===== config.mk =====
export PLATFORM = ihp-sg13g2
export DESIGN_NAME = mc_controller
export DESIGN_NICKNAME = d
export VERILOG_FILES = /design/src/rtl/mc_controller.sv
export SDC_FILE = /design/constraint.sdc
export NUM_CORES = 1
export LEC_CHECK = 0
export BUFFER_PORTS_ARGS = -buffer_cell sg13g2_buf_4
export CAP_MARGIN = 20
export CORE_AREA = 20 20 86 89
export CTS_BUF_LIST = sg13g2_buf_4
export CTS_CLUSTER_DIAMETER = 200
export CTS_CLUSTER_SIZE = 6
export DETAILED_ROUTE_END_ITERATION = 8
export DIE_AREA = 0 0 106 109
export GPL_ROUTABILITY_DRIVEN = 0
export MAX_ROUTING_LAYER = Metal4
export PLACE_DENSITY = 0.86
export RECOVER_POWER = 100
export SKIP_CTS_REPAIR_TIMING = 1
export SYNTH_ARGS = -nofsm -noshare
export SYNTH_HDL_FRONTEND = slang
export SYNTH_SLANG_ARGS = --single-unit

===== constraint.sdc =====
create_clock -name clk -period 1.37 [get_ports clk]
set_input_delay 0.0685 -clock clk [delete_from_list [all_inputs] [get_ports clk]]
set_output_delay 0.0685 -clock clk [all_outputs]
set_load 0.05 [all_outputs]

===== src/rtl/mc_controller.sv =====
// Purpose: multi-cycle main control FSM for the MIPS datapath (FETCH/DECODE/EXEC/MEM/WB/MDWAIT/TRAP).
// Latency: 2..5 cycles per instruction with mem_ready held high; mult/div take 3+MULT_LAT / 3+DIV_LAT.
// Backpressure: FETCH and MEM hold mem_read/mem_write until mem_ready; MDWAIT holds busy for the unit latency.
//
// Ports:
//   clk, reset            rising-edge clock, synchronous active-high reset
//   op, func, zero        IR opcode/function fields, ALU equal flag (used in EXEC)
//   mem_ready             memory completion handshake
//   state                 current FSM state code
//   pc_write..mem_write   datapath strobes (combinational from state + inputs, forced low in reset)
//   reg_dst..alu_op       static decode of op/func, valid in every state
//   npc_sel               next-PC select, driven per state
//   md_start, md_op, busy mult/div launch pulse, operation select, wait indicator
//   instr_done, illegal   final-cycle pulse, sticky trap flag
module mc_controller #(
    parameter int ALUOP_W  = 8,
    parameter int MULT_LAT = 5,
    parameter int DIV_LAT  = 10,
    parameter int CNT_W    = 4
) (
    input  logic               clk,
    input  logic               reset,
    input  logic [5:0]         op,
    input  logic [5:0]         func,
    input  logic               zero,
    input  logic               mem_ready,
    output logic [2:0]         state,
    output logic               pc_write,
    output logic               ir_write,
    output logic               reg_write,
    output logic               mem_read,
    output logic               mem_write,
    output logic [1:0]         reg_dst,
    output logic               alu_src,
    output logic [1:0]         reg_src,
    output logic [1:0]         npc_sel,
    output logic [1:0]         ext_op,
    output logic [ALUOP_W-1:0] alu_op,
    output logic               md_start,
    output logic               md_op,
    output logic               busy,
    output logic               instr_done,
    output logic               illegal
);

    typedef enum logic [2:0] {
        S_FETCH  = 3'd0,
        S_DECODE = 3'd1,
        S_EXEC   = 3'd2,
        S_MEM    = 3'd3,
        S_WB     = 3'd4,
        S_MDWAIT = 3'd5,
        S_TRAP   = 3'd6
    } state_t;

    typedef enum logic [3:0] {
        C_NOP, C_ALU, C_LW, C_SW, C_BEQ, C_JAL, C_JR, C_MULT, C_DIV, C_ILL
    } cls_t;

    localparam logic [CNT_W-1:0] MULT_LD = CNT_W'(MULT_LAT - 1);
    localparam logic [CNT_W-1:0] DIV_LD  = CNT_W'(DIV_LAT - 1);

    state_t           state_q;
    cls_t             cls_q;
    cls_t             cls_now;
    logic [CNT_W-1:0] cnt_q;
    logic             illegal_q;

    assign state   = state_q;
    assign illegal = illegal_q;
    assign md_op   = (cls_q == C_DIV);

    // Instruction class straight from the IR; only sampled into cls_q in DECODE,
    // so later op/func changes cannot redirect an instruction in flight.
    always_comb begin
        cls_now = C_ILL;
        case (op)
            6'b000000: begin
                case (func)
                    6'b100000, 6'b100010, 6'b000000,
                    6'b010000, 6'b010010: cls_now = C_ALU;
                    6'b001000:            cls_now = C_JR;
                    6'b011000:            cls_now = C_MULT;
                    6'b011010:            cls_now = C_DIV;
                    default:              cls_now = C_ILL;
                endcase
            end
            6'b001101, 6'b001111: cls_now = C_ALU;
            6'b100011:            cls_now = C_LW;
            6'b101011:            cls_now = C_SW;
            6'b000100:            cls_now = C_BEQ;
            6'b000011:            cls_now = C_JAL;
            default:              cls_now = C_ILL;
        endcase
    end

    // Static datapath decode, same encodings as the single-cycle controller.
    always_comb begin
        reg_dst = 2'd0;
        alu_src = 1'b0;
        reg_src = 2'd0;
        ext_op  = 2'd0;
        alu_op  = ALUOP_W'(0);
        case (op)
            6'b000000: begin
                if (func == 6'b100010) alu_op = ALUOP_W'(1);
                if (func == 6'b000000) alu_op = ALUOP_W'(3);
                if (func == 6'b010000 || func == 6'b010010) reg_src = 2'd3;
            end
            6'b001101: begin reg_dst = 2'd1; alu_src = 1'b1; ext_op = 2'd0; alu_op = ALUOP_W'(2); end
            6'b001111: begin reg_dst = 2'd1; alu_src = 1'b1; ext_op = 2'd2; alu_op = ALUOP_W'(2); end
            6'b100011: begin reg_dst = 2'd1; alu_src = 1'b1; ext_op = 2'd1; reg_src = 2'd1; end
            6'b101011: begin alu_src = 1'b1; ext_op = 2'd1; end
            6'b000100: begin ext_op = 2'd1; alu_op = ALUOP_W'(4); end
            6'b000011: begin reg_dst = 2'd2; reg_src = 2'd2; end
            default: ;
        endcase
    end

    always_ff @(posedge clk) begin
        if (reset) begin
            state_q   <= S_FETCH;
            cnt_q     <= '0;
            illegal_q <= 1'b0;
            cls_q     <= C_NOP;
        end else begin
            case (state_q)
                S_FETCH: if (mem_ready) state_q <= S_DECODE;
                S_DECODE: begin
                    cls_q <= cls_now;
                    case (cls_now)
                        C_ILL: begin
                            illegal_q <= 1'b1;
                            state_q   <= S_TRAP;
                        end
                        C_JAL, C_JR: state_q <= S_FETCH;
                        default:     state_q <= S_EXEC;
                    endcase
                end
                S_EXEC: begin
                    case (cls_q)
                        C_LW, C_SW: state_q <= S_MEM;
                        C_ALU:      state_q <= S_WB;
                        C_MULT: begin cnt_q <= MULT_LD; state_q <= S_MDWAIT; end
                        C_DIV:  begin cnt_q <= DIV_LD;  state_q <= S_MDWAIT; end
                        default:    state_q <= S_FETCH;
                    endcase
                end
                S_MDWAIT: begin
                    if (cnt_q == '0) state_q <= S_FETCH;
                    else             cnt_q   <= cnt_q - CNT_W'(1);
                end
                S_MEM: if (mem_ready) state_q <= (cls_q == C_LW) ? S_WB : S_FETCH;
                S_WB:   state_q <= S_FETCH;
                S_TRAP: state_q <= S_TRAP;
                default: state_q <= S_FETCH;
            endcase
        end
    end

    // Strobes are combinational so FETCH/MEM can complete in the same cycle
    // mem_ready arrives; all are held low while reset is asserted.
    always_comb begin
        pc_write   = 1'b0;
        ir_write   = 1'b0;
        reg_write  = 1'b0;
        mem_read   = 1'b0;
        mem_write  = 1'b0;
        md_start   = 1'b0;
        busy       = 1'b0;
        instr_done = 1'b0;
        npc_sel    = 2'd0;
        if (!reset) begin
            case (state_q)
                S_FETCH: begin
                    mem_read = 1'b1;
                    ir_write = mem_ready;
                    pc_write = mem_ready;
                end
                S_DECODE: begin
                    if (cls_now == C_JAL) begin
                        reg_write  = 1'b1;
                        pc_write   = 1'b1;
                        npc_sel    = 2'd2;
                        instr_done = 1'b1;
                    end else if (cls_now == C_JR) begin
                        pc_write   = 1'b1;
                        npc_sel    = 2'd3;
                        instr_done = 1'b1;
                    end
                end
                S_EXEC: begin
                    if (cls_q == C_BEQ) begin
                        pc_write   = zero;
                        npc_sel    = 2'd1;
                        instr_done = 1'b1;
                    end
                    md_start = (cls_q == C_MULT) || (cls_q == C_DIV);
                end
                S_MDWAIT: begin
                    busy       = 1'b1;
                    instr_done = (cnt_q == '0);
                end
                S_MEM: begin
                    mem_read   = (cls_q == C_LW);
                    mem_write  = (cls_q == C_SW);
                    instr_done = (cls_q == C_SW) && mem_ready;
                end
                S_WB: begin
                    reg_write  = 1'b1;
                    instr_done = 1'b1;
                end
                default: ;
            endcase
        end
    end

endmodule


==> results of run 1 <==
==> cell usage in the layout, fill, tap and decap left out, types with 3 or more instances in the layout <==
| cell | instances |
|---|---|
| buf_1 | 26 |
| o21ai_1 | 23 |
| buf_4 | 22 |
| a21oi_1 | 18 |
| nor2_1 | 17 |
| nand2b_1 | 13 |
| nand2_1 | 12 |
| tiehi | 12 |
| inv_1 | 10 |
| nor2b_1 | 10 |
| dfrbpq_1 | 10 |
| or2_1 | 8 |
| and2_1 | 7 |
| nand3_1 | 7 |
| nor3_1 | 7 |
| nor4_1 | 6 |
| nand3b_1 | 6 |
| tielo | 5 |
| buf_2 | 5 |
| a21o_1 | 4 |
| nand4_1 | 4 |
| a221oi_1 | 3 |
==> worst register-to-register path, stage by stage, from the launching register on <==
cell	delay, ps
dfrbpq_1	240
nor2b_1	190
a22oi_1	140
o21ai_1	250
a21oi_1	120
nor3_1	100
==> path summary, 6_finish.rpt <==
path | to | slack, ps | cells after the start | startpoint
setup / recovery | pc_write | 120 | 6 | cls_q[2]
hold reg to reg | illegal | 320 | 1 | illegal
setup reg to reg | cnt_q[0] | 200 | 5 | cls_q[3]
hold / removal | state[1] | 190 | 3 | reset
==> area by class of cell <==
class                   count  area (um2)
tie cells                  17         123
inverters                  10        54.4
flip-flops and latches     12         591
multi-input cells         161        1540
fillers                   270        1360
clock buffers               3        43.5
repair buffers             50         510
==> report_power, final <==
group,internal (mW),switching (mW)
combinational,0.197,0.348
clock,0.0807,0.0753
sequential,0.550,0.0493
==> kinds of logic (layout without fill, tap and decap cells) <==
family | Yosys count | count (layout) | synth area share
xor gates and xnor gates | 3 | 3 | 0.0188
DFF | 12 | 12 | 0.254
and+or+nand+nor | 107 | 107 | 0.437
buffers and inverters | 21 | 63 | 0.0696
AOI/OAI and AO/OA | 51 | 51 | 0.214
other | 2 | 17 | 0.00626
==> per-layer routing <==
layer / GRT usage / wire [um] / vias up
Metal1: - / - / 788
Metal5: - / 0 / -
Metal2: 0.189 / 3160 / 663
Metal4: 0 / 184 / 0
Metal3: 0.0943 / 2260 / 40
==> flip-flops by register name, indices dropped and copies added, names as in the netlist <==
signal,cells
state,3
illegal,1
cls_q,4
cnt_q,4
==> metrics by stage <==
| step | setup slack (ps) | power, mW | utilization | area (um2) | hold WS [ps] |
|---|---|---|---|---|---|
| 3_5_place_dp | 265 | 1.18 | 0.706 | 2980 | 316 |
| 2_1_floorplan | 20.6 | 1.00 | - | 2440 | 266 |
| 5_1_grt | 11.7 | 1.37 | 0.678 | 2860 | 195 |
| 6_report | 116 | 1.30 | 0.678 | 2860 | 191 |
| 4_1_cts | 89.5 | 1.33 | 0.716 | 3030 | 185 |
| 3_3_place_gp | 269 | 1.17 | 0.706 | 2980 | 311 |
==> impl_summary.txt, run 1 <==
----------------------------------------------------
[Worst setup path]
  Crit path DAT ... 1190 ps
  CP Data Required Time ... 1300 ps
  Type of the worst setup path ... reg2out
  Count of buffering cells on the critical path with inverters included ... 2
  Maximum single-stage delay on the critical path ... 250 ps
  Kind of cell with the highest combined delay on the critical path ... simple AND/OR/NAND/NOR gates
  CP cell instances ... inv_1 > nor2_1 > nand4_1 > nor3_1 > or3_1 > buf_4
  Type of destination of the critical path ... primary output
  Critical Path Slowest Stage Cell ... dfrbpq_1
  Startpoint type of the worst setup path ... flop
  Crit path max fanout ... 6

[Clocking]
  Clock buffers created by TritonCTS ... 3
  Clock latency on the worst-skew pair ... 170 ps
  Clock root buffer master ... buf_4
  Clock Tree Buf Depth ... 2
  H-tree levels ... 1
  Clock sink total ... 12
  Clock tree from TritonCTS ... built
  Clock-pin slew reported for the worst setup and hold paths after clock tree synthesis ... 50 ps

[Routing]
  Number of DRC markers after the initial detailed-route iteration ... 122
  Detailed-routing iteration count for the pre-antenna-repair pass ... 4
  Number of nets with antenna violations after detailed routing ... 0
  Number of remaining DRC errors ... 0
  Mean routed wirelength per cell ... roughly 22 um
  Wire length reported by the detailed router ... around 5.6 mm
  Number of vias after detailed routing ... 1,491
  Number of vias per cell after detailed routing ... 5.89

[Yosys]
  Flip-flop and latch count after synthesis ... 12
  Library cell with the highest instance count after synthesis ... o21ai_1
  Number of distinct library cell variants in the gate-level netlist after synthesis ... 34
  Sequential area share after synthesis ... 0.254
  Share of Yosys cell area claimed by the top area cell type ... 0.254
  Synthesized instance count ... 196
  Post-synthesis instance area ... roughly 2300 um2
  Most instantiated cells after synthesis ... 23 x o21ai_1, 19 x a21oi_1, 16 x nor2_1, 13 x nand2b_1
  Synth Area per Inst ... ~12 um2
  Synth area leader ... dfrbpq_1
  Yosys warns ... 1
  Leading register cell type out of synthesis ... dfrbpq_1
  Cell types occupying the most area after synthesis ... dfrbpq_1 25%, o21ai_1 9.0%, a21oi_1 7.4%

[Floorplanning]
  Number of well taps ... 0
  Core area ... around 4200 um2
  Ports placed on the boundary ... 46
  Starting density of the core ... 0.549
  Floorplan row count ... 17
  Die extent in x ... ~110 um
  Die Outline Area ... roughly 12,000 um2
  Die span in y ... 109 um

[GRT]
  Wire length of the first global-routing pass ... 8.96 mm
  Pin count of the biggest net entering global routing ... 9
  Via count of the first global-routing pass ... 1,433
  Global route total overflow ... 0
  Initial antenna violation count ... 0
  GRT Total Usage ... 0.0944

[Run status]
  Status ... completed

[STA]
  Transition time at the pin with the least slew margin ... 257 ps
  Max Transition Viols Final ... 0
  TNS Setup ... 0 ps
  Count of final hold-check violations ... 0
  Final critical delay including setup and external delays ... 1250 ps
  Max Fclk ... between 0.7 and 0.8 GHz
  Relative slew margins ... 0.898
  Setup repair after global routing missed its margin ... false
  Final period utilization ... 0.916
  Max-fanout violation count ... 0
  Final worst clock skew ... 5.41 ps
  Finish-stage setup viols ... 0

[Hold path]
  Type of the tightest min-delay check ... in2reg

[Power]
  Worst vdd rail ir drop ... between 6 and 7 mV
  Static Leakage ... between 90 and 100 nW
  Power per unit of standard cell area ... 454 nW/um2

[Layout]
  Fraction of layout cells with a size suffix above 1 ... 0.134
  Number of antenna repair diodes ... 0
  Area added between synthesis and finish ... 23.6%
  Non-filler cells, final ... 253
  Final nets ... 271

[Placed design]
  Cell count after placement ... 250
  Count of port buffers added during placement ... 40
  Post-DP HPWL ... 4.69 mm

[Job]
  Max-Cap Viols ... 0

----------------------------------------------------
No activity file was read; power rests on OpenSTA's default activity.
==> run 2, diff against run 1 <==
==> constraint.sdc (replaced) <==
create_clock -name clk -period 1.37 [get_ports clk]
set_input_delay 0.0685 -clock clk [delete_from_list [all_inputs] [get_ports clk]]
set_output_delay 0.0685 -clock clk [all_outputs]
set_load 0.01 [all_outputs]
==> impl_summary.txt, run 2 (synthesis gave the netlist of run 1 again) <==
----------------------------------------------------
[STA]
  Transition time at the pin with the least slew margin ... 258 ps (+0.944 ps)
  Finish-stage setup viols ... 0 (unchanged)
  Count of final hold-check violations ... 0 (unchanged)
  Relative slew margins ... 0.897 (about the same)
  TNS Setup ... 0 ps (unchanged)
  Max-fanout violation count ... 0 (unchanged)
  Final period utilization ... 0.913 (-0.00308)
  Max Transition Viols Final ... 0 (unchanged)
  Setup repair after global routing missed its margin ... false
  Final worst clock skew ... 2.87 ps (-2.54 ps)
  Max Fclk ... 0.800 GHz (+0.34%)
  Final critical delay including setup and external delays ... 1250 ps (-4.21 ps)

[Clocking]
  H-tree levels ... 1 (unchanged)
  Clock sink total ... 12 (unchanged)
  Clock Tree Buf Depth ... 2 (unchanged)
  Clock buffers created by TritonCTS ... 3 (unchanged)
  Clock-pin slew reported for the worst setup and hold paths after clock tree synthesis ... 40 ps (about the same)
  Clock tree from TritonCTS ... built
  Clock root buffer master ... buf_4
  Clock latency on the worst-skew pair ... 170 ps (about the same)

[Worst setup path]
  Crit path DAT ... 1180 ps (about the same)
  Type of the worst setup path ... in2out
  Slack of the worst reg-to-reg path ... 200 ps (about the same)
  CP Data Required Time ... 1300 ps (about the same)
  R2R cell count ... 5 (unchanged)
  Type of destination of the critical path ... primary output
  Crit path max fanout ... 7 (+1)
  Startpoint type of the worst setup path ... primary input

[Routing]
  Mean routed wirelength per cell ... 21.5 um (-2.9%)
  Number of DRC markers after the initial detailed-route iteration ... 111 (-9.0%)
  WL Metal4 ... 220 um (+20%)
  Number of vias per cell after detailed routing ... 5.92 (+0.46%)
  Detailed-routing iteration count for the pre-antenna-repair pass ... 4 (unchanged)
  Number of vias after detailed routing ... 1,492 (+0.067%)
  Wire length on Metal2 ... 2.67 mm (-16%)
  Number of remaining DRC errors ... 0 (unchanged)
  Number of nets with antenna violations after detailed routing ... 0 (unchanged)
  Wire length reported by the detailed router ... 5.42 mm (-3.3%)
  Metal3 WL ... 2.53 mm (+12%)

[Layout]
  Number of antenna repair diodes ... 0 (unchanged)
  Final nets ... 270 (-0.37%)
  Share of the core filled with cells in the final layout ... 0.699 (+0.0210)
  # fillers ... 245 (-9.3%)
  Fraction of layout cells with a size suffix above 1 ... 0.115 (-0.0193)
  Area added between synthesis and finish ... 27.4%
  Highest-count cells in the layout ignoring fill and taps ... 23 x o21ai_1, 23 x buf_4, 19 x a21oi_1

[Floorplanning]
  Number of well taps ... 0 (unchanged)
  Core area ... 4230 um2 (unchanged)
  Die Outline Area ... 11,600 um2 (unchanged)
  Ports placed on the boundary ... 46 (unchanged)
  Floorplan row count ... 17 (unchanged)
  Starting density of the core ... 0.549 (unchanged)
  Die extent in x ... 106 um (unchanged)
  Die span in y ... 109 um (unchanged)

[GRT]
  Initial antenna violation count ... 0 (unchanged)
  Pin count of the biggest net entering global routing ... 9 (unchanged)
  Global route total overflow ... 0 (unchanged)
  GRT Total Usage ... 0.0923 (-0.00212)
  Wire length of the first global-routing pass ... 8.73 mm (-2.6%)
  Via count of the first global-routing pass ... 1,484 (+3.6%)

[Placed design]
  Count of port buffers added during placement ... 40 (unchanged)
  Post-DP HPWL ... 4.60 mm (-1.9%)

[Hold path]
  Number of cells on the worst hold path ... 2 (-1)
  Type of the tightest min-delay check ... in2reg

[Job]
  Max-Cap Viols ... 0 (unchanged)

[Power]
  Static Leakage ... 89.9 nW (-0.40%)
  Worst vdd rail ir drop ... 5.25 mV (-13%)
  Power per unit of standard cell area ... 405 nW/um2 (-11%)

[Run status]
  Status ... completed

----------------------------------------------------
## run 2: per-layer routing
| layer | part of all wire | vias up | track usage |
|---|---|---|---|
| Metal4 | 0.041 | 0 | 0.000409 |
| Metal2 | 0.49 | 668 | 0.164 |
| Metal3 | 0.47 | 41 | 0.108 |
| Metal5 | 0 | - | - |
| Metal1 | - | 783 | - |
## run 2: cell type report
type                    count  area, um2  share of cell area
repair buffers             49        604               0.205
inverters                  10       54.4              0.0184
multi-input cells         161       1540               0.521
flip-flops and latches     12        588               0.199
tie cells                  17        123              0.0418
clock buffers               3       43.5              0.0147
## run 2: worst paths after layout
check        endpoint     start
max          pc_write     op[3]
min reg2reg   illegal   illegal
max reg2reg  cnt_q[1]  cls_q[0]
min          cnt_q[0]     reset
## run 2: power breakdown
group	total, mW	switching (mW)	internal [mW]
Sequential	0.597	0.0487	0.548
Clock	0.151	0.0704	0.0805
Combinational	0.449	0.246	0.203
## run 2: critical path, stage by stage
cell and delay (ps):
buf_1 120, nor4_1 270, nand2b_1 210, inv_1 110, a21oi_1 80, nor4_1 100, or3_1 110, buf_1 100
## run 2: per-stage QoR
stage	worst slack (ps)	power [mW]	hold WS, ps	instances	instance area (um2)
2_1_floorplan	321	0.900	189	211	2430
3_3_place_gp	273	1.07	237	249	2970
3_5_place_dp	268	1.08	240	249	2970
4_1_cts	138	1.23	56.5	252	3010
5_1_grt	31.5	1.27	62.7	252	2950
6_report	120	1.20	62.5	252	2950
==> run 3, diff against run 2 <==
Settings changed: CORE_AREA 20 20 86 89 to 20 20 90 93, DIE_AREA 0 0 106 109 to 0 0 110 113, GPL_ROUTABILITY_DRIVEN 0 to unset, PLACE_DENSITY 0.86 to 0.81.
Clock period 1.37 ns to 1 ns, I/O delays scaled along.
==> impl_summary.txt, run 3 (synthesis gave the netlist of run 1 again) <==
----------------------------------------------------
[Run status]
  Status ... finished, violations left
  Violated checks ... negative setup slack

[Clocking]
  Clock Tree Buf Depth ... 2 (unchanged)
  Clock buffers created by TritonCTS ... 3 (unchanged)
  Clock root buffer master ... buf_4
  Clock sink total ... 12 (unchanged)
  H-tree levels ... 1 (unchanged)
  Clock tree from TritonCTS ... built
  Clock-pin slew reported for the worst setup and hold paths after clock tree synthesis ... 50 ps (about the same)
  Clock latency on the worst-skew pair ... 170 ps (about the same)

[Layout]
  Final nets ... 306 (+13%)
  Fraction of layout cells with a size suffix above 1 ... 0.270 (+0.155)
  Number of antenna repair diodes ... 0 (unchanged)
  Non-filler cells, final ... 289 (+15%)
  Highest-count cells in the layout ignoring fill and taps ... 41 x buf_4, 32 x buf_1, 23 x o21ai_1
  Sequential cell area ... 602 um2 (+2.5%)
  # fillers ... 253 (+3.3%)
  Area added between synthesis and finish ... 46.1%
  Commonest non-fill, non-tap cell in the layout ... buf_4
  Combined area of the multi-input logic cells ... 1610 um2 (+4.4%)

[Routing]
  Number of vias after detailed routing ... 1,631 (+9.3%)
  Number of remaining DRC errors ... 0 (unchanged)
  Mean routed wirelength per cell ... 21.4 um (-0.55%)
  Number of DRC markers after the initial detailed-route iteration ... 87 (-22%)
  Number of nets with antenna violations after detailed routing ... 0 (unchanged)
  Wire length reported by the detailed router ... 6.18 mm (+14%)
  Number of vias per cell after detailed routing ... 5.64 (-4.7%)
  Detailed-routing iteration count for the pre-antenna-repair pass ... 4 (unchanged)

[STA]
  Max Fclk ... 0.858 GHz
  Final period utilization ... 1.16
  Worst hold margin ... 180 ps (+118 ps)
  Relative slew margins ... 0.911 (+0.0138)
  Transition time at the pin with the least slew margin ... 223 ps (-34.6 ps)
  Finish-stage setup viols ... 12 (+12)
  Final worst clock skew ... 0.586 ps (-2.28 ps)
  Setup repair after global routing missed its margin ... true
  Max Transition Viols Final ... 0 (unchanged)
  Final critical delay including setup and external delays ... 1160 ps
  Post-route worst setup slack ... -165 ps (-285 ps)
  Max-fanout violation count ... 0 (unchanged)
  Count of final hold-check violations ... 0 (unchanged)

[GRT]
  Via count of the first global-routing pass ... 1,545 (+4.1%)
  Wire length of the first global-routing pass ... 9.20 mm (+5.4%)
  Initial antenna violation count ... 0 (unchanged)
  GRT Total Usage ... 0.0924 (+0.000160)
  Global route total overflow ... 0 (unchanged)
  Pin count of the biggest net entering global routing ... 9 (unchanged)

[Floorplanning]
  Starting density of the core ... 0.490 (-0.0591)
  Floorplan row count ... 18 (+1)
  Die extent in x ... 110 um (+3.8%)
  Ports placed on the boundary ... 46 (unchanged)
  Core area ... 4740 um2 (+12%)
  Number of well taps ... 0 (unchanged)
  Die Outline Area ... 12,400 um2 (+7.6%)
  Die span in y ... 113 um (+3.7%)

[Power]
  Total power consumption of the routed design ... 1.86 mW (+55%)
  Part of the power in the clock network ... 0.122 (-0.004)
  Fraction of power consumed by sequential logic ... 0.440 (-0.059)
  Worst vdd rail ir drop ... 4.66 mV (-11%)
  Switch Pwr ... 0.578 mW (+58%)
  Switching portion of total power ... 0.311 (+0.00590)
  Internal power ... 1.28 mW (+54%)
  Static Leakage ... 104 nW (+16%)
  Combinational share of power ... 0.439 (+0.064)
  Power per unit of standard cell area ... 548 nW/um2 (+35%)

[Hold path]
  Type of the tightest min-delay check ... in2reg

[Worst setup path]
  Crit path DAT ... 1110 ps (-70 ps)
  CP cell instances ... buf_1 > nand3_1 > buf_1 > o21ai_1 > and2_1 > buf_4
  Cell seen most often among critical-path stages ... buf_1
  Type of the worst setup path ... reg2out
  Startpoint type of the worst setup path ... flop
  Critical Path Slowest Stage Cell ... dfrbpq_2
  Kind of cell with the highest combined delay on the critical path ... buffers and inverters
  CP Data Required Time ... 950 ps (-350 ps)
  Crit path max fanout ... 6 (-1)
  Maximum single-stage delay on the critical path ... 220 ps (-50 ps)
  Type of destination of the critical path ... primary output
  Count of buffering cells on the critical path with inverters included ... 3 (unchanged)

[Placed design]
  Cell count after placement ... 272 (+9.2%)
  Post-DP HPWL ... 4.87 mm (+5.8%)
  Final weighted congestion of routability-driven global placement ... 0.709
  Count of port buffers added during placement ... 40 (unchanged)

[Job]
  Max-Cap Viols ... 0 (unchanged)

----------------------------------------------------
run 3: changes by cell type in the layout (fill, tap and decap cells not counted), moves of 8 or more:
cell / before / now
dfrbpq_2: 0 / 8
dlygate4sd2_1: 11 / 3
dfrbpq_1: 12 / 4
buf_2: 1 / 11
buf_1: 14 / 32
buf_4: 23 / 41
run 3: metal layers:
metal / routed length [um] / vias to the layer above / track usage
Metal5: 0 / - / -
Metal4: 151 / 0 / 0
Metal3: 2880 / 32 / 0.104
Metal2: 3150 / 743 / 0.168
Metal1: - / 856 / -
run 3: area by class of cell:
| class | count | share of cell area |
|---|---|---|
| clock inverters | 1 | 0.00161 |
| clock buffers | 3 | 0.0129 |
| multi-input cells | 161 | 0.475 |
| flip-flops and latches | 12 | 0.178 |
| tie cells | 17 | 0.0364 |
| repair buffers | 85 | 0.281 |
| inverters | 10 | 0.0161 |
run 3: per-stage QoR:
step           utilization  TNS, ps  cell area [um2]  worst slack [ps]
3_3_place_gp         0.666    -53.3             3150             -30.9
4_1_cts              0.676     -682             3200              -160
2_1_floorplan            -        0             2430              11.1
6_report             0.715     -564             3390              -165
5_1_grt              0.715    -1480             3390              -247
3_5_place_dp         0.666        0             3150            0.0813
run 3: tightest hold or removal path: cells and delay by family:
kind | cells | cell delay, ps
AO/OA/AOI/OAI | 3 | 160
buffers and inverters | 1 | 70
AND/OR/NAND/NOR | 1 | 40
run 3: power groups by stage:
stage | Sequential [mW] | Combinational [mW] | Clock (mW)
final | 0.817 | 0.815 | 0.226
after floorplan | 0.816 | 0.420 | 0
after global placement | 0.817 | 0.714 | 0
after CTS | 0.809 | 0.722 | 0.238
after global routing | 0.820 | 0.881 | 0.257
after detailed placement | 0.818 | 0.718 | 0
run 3: path summary, 6_finish.rpt:
| kind | startpoint | to | slack (ps) | depth (start not counted) |
|---|---|---|---|---|
| max | state[1] | mem_read | -160 | 6 |
| min | mem_ready | state[0] | 180 | 5 |
| max reg2reg | state[2] | cnt_q[2] | -30 | 6 |
| min reg2reg | illegal | illegal | 310 | 1 |
